File: src/rtl/pipeline_stage_reg.sv
// pipeline_stage_reg: valid/ready inter-stage register with one-entry skid buffer and flush
// Ports: clk/reset (sync, active-high), flush kills held and incoming instructions,
// in_valid/in_ready + decoded input fields upstream, out_valid/out_ready + registered fields downstream.
module pipeline_stage_reg #(
  parameter int OPC_W   = 2,
  parameter int REG_W   = 3,
  parameter int IMM_W   = 3,
  parameter int ADDR_W  = 8,
  parameter int DATA_W  = 8,
  parameter int NOP_OPC = 0
) (
  input  logic                     clk,
  input  logic                     reset,
  input  logic                     flush,
  input  logic                     in_valid,
  output logic                     in_ready,
  input  logic [OPC_W-1:0]         opcode,
  input  logic [REG_W-1:0]         rSrc,
  input  logic [REG_W-1:0]         rDest,
  input  logic [IMM_W-1:0]         immediate_data,
  input  logic [ADDR_W-1:0]        jump_address,
  input  logic signed [DATA_W-1:0] data,
  output logic                     out_valid,
  input  logic                     out_ready,
  output logic [OPC_W-1:0]         opc,
  output logic [REG_W-1:0]         reg_src,
  output logic [REG_W-1:0]         reg_dest,
  output logic [IMM_W-1:0]         im_da,
  output logic [ADDR_W-1:0]        pja,
  output logic signed [DATA_W-1:0] reg_data
);
  localparam int BW = OPC_W + 2*REG_W + IMM_W + ADDR_W + DATA_W;
  logic [BW-1:0] r_main, r_skid, w_in;
  logic r_out_valid, r_skid_valid, w_accept, w_load;
  assign w_in = {opcode, rSrc, rDest, immediate_data, jump_address, data};
  assign {opc, reg_src, reg_dest, im_da, pja, reg_data} = r_main;
  assign out_valid = r_out_valid;
  // in_ready depends only on state, so there is no combinational path from out_ready
  assign in_ready = !r_skid_valid;
  assign w_accept = in_valid & in_ready;
  assign w_load = !r_out_valid | out_ready;
  always_ff @(posedge clk) begin
    if (reset) begin
      r_out_valid  <= 1'b0;
      r_skid_valid <= 1'b0;
      r_main       <= {OPC_W'(NOP_OPC), {(BW-OPC_W){1'b0}}};
    end else if (flush) begin
      r_out_valid             <= 1'b0;
      r_skid_valid            <= 1'b0;
      r_main[BW-1 -: OPC_W]   <= OPC_W'(NOP_OPC);
    end else if (w_load) begin
      // skid holds the older instruction, so it always refills main first
      r_out_valid  <= r_skid_valid | w_accept;
      r_skid_valid <= 1'b0;
      if (r_skid_valid) r_main <= r_skid;
      else if (w_accept) r_main <= w_in;
    end else if (w_accept) begin
      r_skid       <= w_in;
      r_skid_valid <= 1'b1;
    end
  end
endmodule

File: config.mk
export PLATFORM = ihp-sg13g2
export DESIGN_NAME = pipeline_stage_reg
export DESIGN_NICKNAME = d
export VERILOG_FILES = /design/src/rtl/pipeline_stage_reg.sv
export SDC_FILE = /design/constraint.sdc
export NUM_CORES = 1
export LEC_CHECK = 0
export BUFFER_PORTS_ARGS = -buffer_cell sg13g2_buf_2
export CAP_MARGIN = 20
export CORE_MARGIN = 22
export CORE_UTILIZATION = 59
export DETAILED_ROUTE_END_ITERATION = 7
export GPL_TIMING_DRIVEN = 0
export PLACE_DENSITY = 0.87
export SLEW_MARGIN = 20
export SYNTH_ARGS = -nofsm -noshare
export SYNTH_HDL_FRONTEND = slang
export SYNTH_SLANG_ARGS = --single-unit
File: constraint.sdc
create_clock -name clk -period 1.9 [get_ports clk]
set_input_delay 0.38 -clock clk [delete_from_list [all_inputs] [get_ports clk]]
set_output_delay 0.38 -clock clk [all_outputs]
set_load 0.01 [all_outputs]
== Word-level counts from Yosys, hierarchy flattened ==
Cells that the tools add are included.
Storage, ports and cells
  flip-flop bits (word level): 56
  input port bits: 32
Operators by class
  multiplexer cells: 2
  bitwise logic cells: 6
  reductions and logical operators: 8
Operators with widths (count)
  $mux 27: 2
  $reduce_and 4->1: 1
  $not 1->1: 3
  $reduce_and 3->1: 1
  $reduce_or 3->1: 1
  $logic_not 1->1: 2
  $or 1x1->1: 2
  $reduce_and 2->1: 1
  $reduce_bool 2->1: 1
  $reduce_or 2->1: 1
  $and 1x1->1: 1

== Longest topological paths before layout ==
  depth in word-level cells: 4
  mapped depth: 6
  depth with buffers taken out: 3

== Least setup slack after synthesis ==
Ideal clock, no wire load.
  kind: input port to flip-flop
  start: input port reset
  end: register r_skid[10]
  data arrival time: 964 ps
  path slack: 818 ps
  stages on the path: 6
  buffers on the path: 3
  cell sequence: buf_4 nor2_1 nand4_1 buf_4 buf_8 mux2_1
Between the ends
  cells in the longest elaborated chain, start to end: 2
RTL lines
  from (decl): RTL line 13  | input logic reset,
  $not 1->1 (no source line)
  $reduce_and 4->1 (no source line)
  to (signal assigned): RTL line 58  | r_skid <= w_in;
  to (decl): RTL line 33  | logic [BW-1:0] r_main, r_skid, w_in;
Every way passes these cells.
A chain may end at the register's enable or synchronous reset.

== Worst setup path after layout ==
  start: register r_skid_valid
  end: register r_skid[21]
Between the ends
  cells in the longest elaborated chain, start to end: 3
RTL lines
  from (decl): RTL line 34  | logic r_out_valid, r_skid_valid, w_accept, w_load;
  from (signal assigned): RTL line 45  | r_skid_valid <= 1'b0;
  from (signal assigned): RTL line 49  | r_skid_valid <= 1'b0;
  from (signal assigned): RTL line 54  | r_skid_valid <= 1'b0;
  $logic_not 1->1: RTL line 39  | assign in_ready = !r_skid_valid;
  $and 1x1->1: RTL line 40  | assign w_accept = in_valid & in_ready;
  $reduce_and 4->1 (no source line)
Every way passes these cells.

==> results.yml <==
timing:
  hold_viol_final: 0
  drv_fanout: 0
  period_share_pct: 84.6
  finalSetupTns_ps: 0
  min_period_ps: 1610
  worst_slew_pin_slew_ps: 261
  rsz0062_at_grt: "no"
  maxSlewViolCount: 0
  finClkSkew_ps: 4.41
  setup_viol: 0
  fmax_ghz: 0.622
  fin_ws_ps: 292
  timing.slew.headroom_pct: 89.6
global_routing:
  grt_pass1_vias: 2213
  grt_max_degree: 9
  antenna_found_initial: 0
  grt_pass1_wl_um: 14200
  gr-total-overflow: 0
  grt_util_all_layers_pct: 7.22
route:
  first_iter_violations: 86
  firstDrtPassIters: 4
  drc: 0
  vias: 2018
  vias_per_cell: 5.24
  wl_per_cell_um: 24.3
  wirelength_um: 9360
  drtAntennaViolNets: 0
setup_path:
  crit_top_cell: "buf_1"
  slowest_stage: "buf_1"
  required_ps: 2010
  cp-end-kind: "flop"
  rr_startpoint: "r_skid_valid"
  crit_chain: "buf_8 > buf_1 > inv_1 > nand4_1 > buf_4 > buf_1 > buf_8 > buf_1 > mux2_1"
  crit_arrival_ps: 1720
  critical_path_class: "flop to flop"
  timing.rr.end: "r_skid[21]"
  crit_family: "buffers and inverters"
  rrSetupSlack_ps: 290
  cp_max_fo: 8
  reg2reg_depth: 9
  slowest_delay_ps: 230
  cp-start-kind: "flop"
  crit_buf_inv: 7
yosys:
  synth.avg_cell_area_um2: 20.5
  synth_top_area_share_pct: 54.5
  ys_types: 18
  synth.area.top_cells: "dfrbpq_1, mux2_1, a21oi_1, nand2b_1, nor2b_1"
  syn_inst: 246
  synth_largest_area_cell: "dfrbpq_1"
  ys_warn_count: 1
  ys_seq_area_share_pct: 54.5
  synth-seq-cells: 56
  synthesis.area_mm2: 0.00503
status:
  status: "finished, final reports clean"
die:
  initial_core_util_pct: 60.2
  die_width_um: 136
  row_count: 24
  fp.dieArea_mm2: 0.0186
  top_level_ports: 61
  num_tap_cells: 0
  core-area_mm2: 0.00836
  die_h_um: 136
placed_design:
  dpl.hpwl_um: 7630
  placed_cells: 376
  dpl-instance-area_mm2: 0.00609
  globalplace.congestion: 0.481
  place_ws_ps: 270
  portBuffers: 59
power_and_ir_drop:
  p_per_area_mw_per_mm2: 385
  ir_drop_uv: 3970
  comb_power_share_pct: 9.1
  internal-power_mw: 2.03
  switching_share_pct: 15.1
  power.total_mw: 2.39
  p_clk_share_pct: 17.2
  leakagePower_nw: 173
  switchingPower_mw: 0.362
  p_seq_share_pct: 73.7
layout:
  drive_gt1_share_pct: 20.0
  mostFrequentLayoutCells: "buf_2, dfrbpq_1, tiehi"
  area_growth_pct: 23.5
  diodes: 0
  instances_no_fill: 385
  nets: 419
  layout_commonest_cell: "buf_2"
  stdcell_area_mm2: 0.00622
clock_network:
  ctsResizeCount: 0
  cts_buffer_depth: 2
  clock_latency_ps: 230
  cts_buffers: 9
  htree_levels: 3
  ctsHoldBuffers: 0
  cts_tree: "built"
  clk_pin_slew_worst_paths_ps: 50
  cts_root_buffer: "buf_4"
  cts_sinks: 56
  cts_setup_buffers: 0
hold_path:
  hp-start: "r_main[25]"
  hold_end: "r_main[25]"
  hp-class: "flop to flop"
  hold_depth: 2
job:
  max_cap_violations: 0
## synth_stat cells
cell type,count
nand2_1,25
nor3_1,5
nor2_1,2
nand2b_1,26
buf_8,4
nor2b_1,25
or2_1,2
nand3b_1,1
dfrbpq_1,56
buf_4,2
tiehi,1
buf_16,2
buf_1,10
nor2b_2,1
inv_1,1
nand4_1,1
mux2_1,54
a21oi_1,28
## kinds of logic (layout without fill, tap and decap cells)
logic type,after synthesis,after routing,share of synthesized area [%]
AND/OR/NAND/NOR,88,88,15.1
flip-flops,56,56,54.5
multiplexers,54,54,19.5
AO/OA/AOI/OAI,28,28,5.05
buffers and inverters,19,103,5.80
other,1,56,0.144
## worst reg2reg max path, stage by stage (launching register included)
cell and delay, ps:
dfrbpq_1 200, buf_8 70, buf_1 170, inv_1 80, nand4_1 50, buf_4 100
buf_1 230, buf_8 150, buf_1 230, mux2_1 220
## state kept, by name, indices dropped and copies added (netlist names)
signal        flops
r_main           27
r_skid           27
out_valid         1
r_skid_valid      1
## power groups by stage
stage | Combinational, mW | Clock, mW | Sequential, mW
after floorplan | 0.137 | 0 | 1.78
after global placement | 0.207 | 0 | 1.78
after detailed placement | 0.218 | 0 | 1.79
after CTS | 0.220 | 0.422 | 1.76
after global routing | 0.239 | 0.456 | 1.77
final | 0.219 | 0.411 | 1.76
## layer usage
layer	up-vias	routed length (um)	track usage, %
Metal1	1098	-	-
Metal2	882	5370	19.7
Metal4	2	193	0
Metal5	-	24	0
Metal3	36	3770	10.4
## final cells by class
| type | count | area (um2) |
|---|---|---|
| tie | 56 | 406 |
| sequential | 56 | 2740 |
| multi-input combinational | 170 | 1990 |
| timing repair buffer | 75 | 651 |
| fill | 371 | 2140 |
| inverter | 1 | 5.44 |
| clock buffer | 9 | 131 |
| buffer | 18 | 287 |
## stage by stage
step | hold slack [ps] | util, %
after floorplan | 296 | -
after global placement | 278 | 71.4
after detailed placement | 287 | 72.8
after CTS | 301 | 74.3
after global routing | 317 | 74.3
final | 301 | 74.3
## how the worst max path moves through the flow
stage | startpoint | endpoint | slack (ps) | cells after the start
floorplan | reset | r_skid[10] | 820 | 6
global placement | reset | r_skid[20] | 740 | 6
detailed placement | reset | r_skid[15] | 270 | 8
CTS | r_skid_valid | r_skid[15] | 270 | 9
global route | r_skid_valid | r_skid[15] | 170 | 9
finish | r_skid_valid | r_skid[21] | 290 | 9
Note: power is estimated with default switching activity, not from simulation.
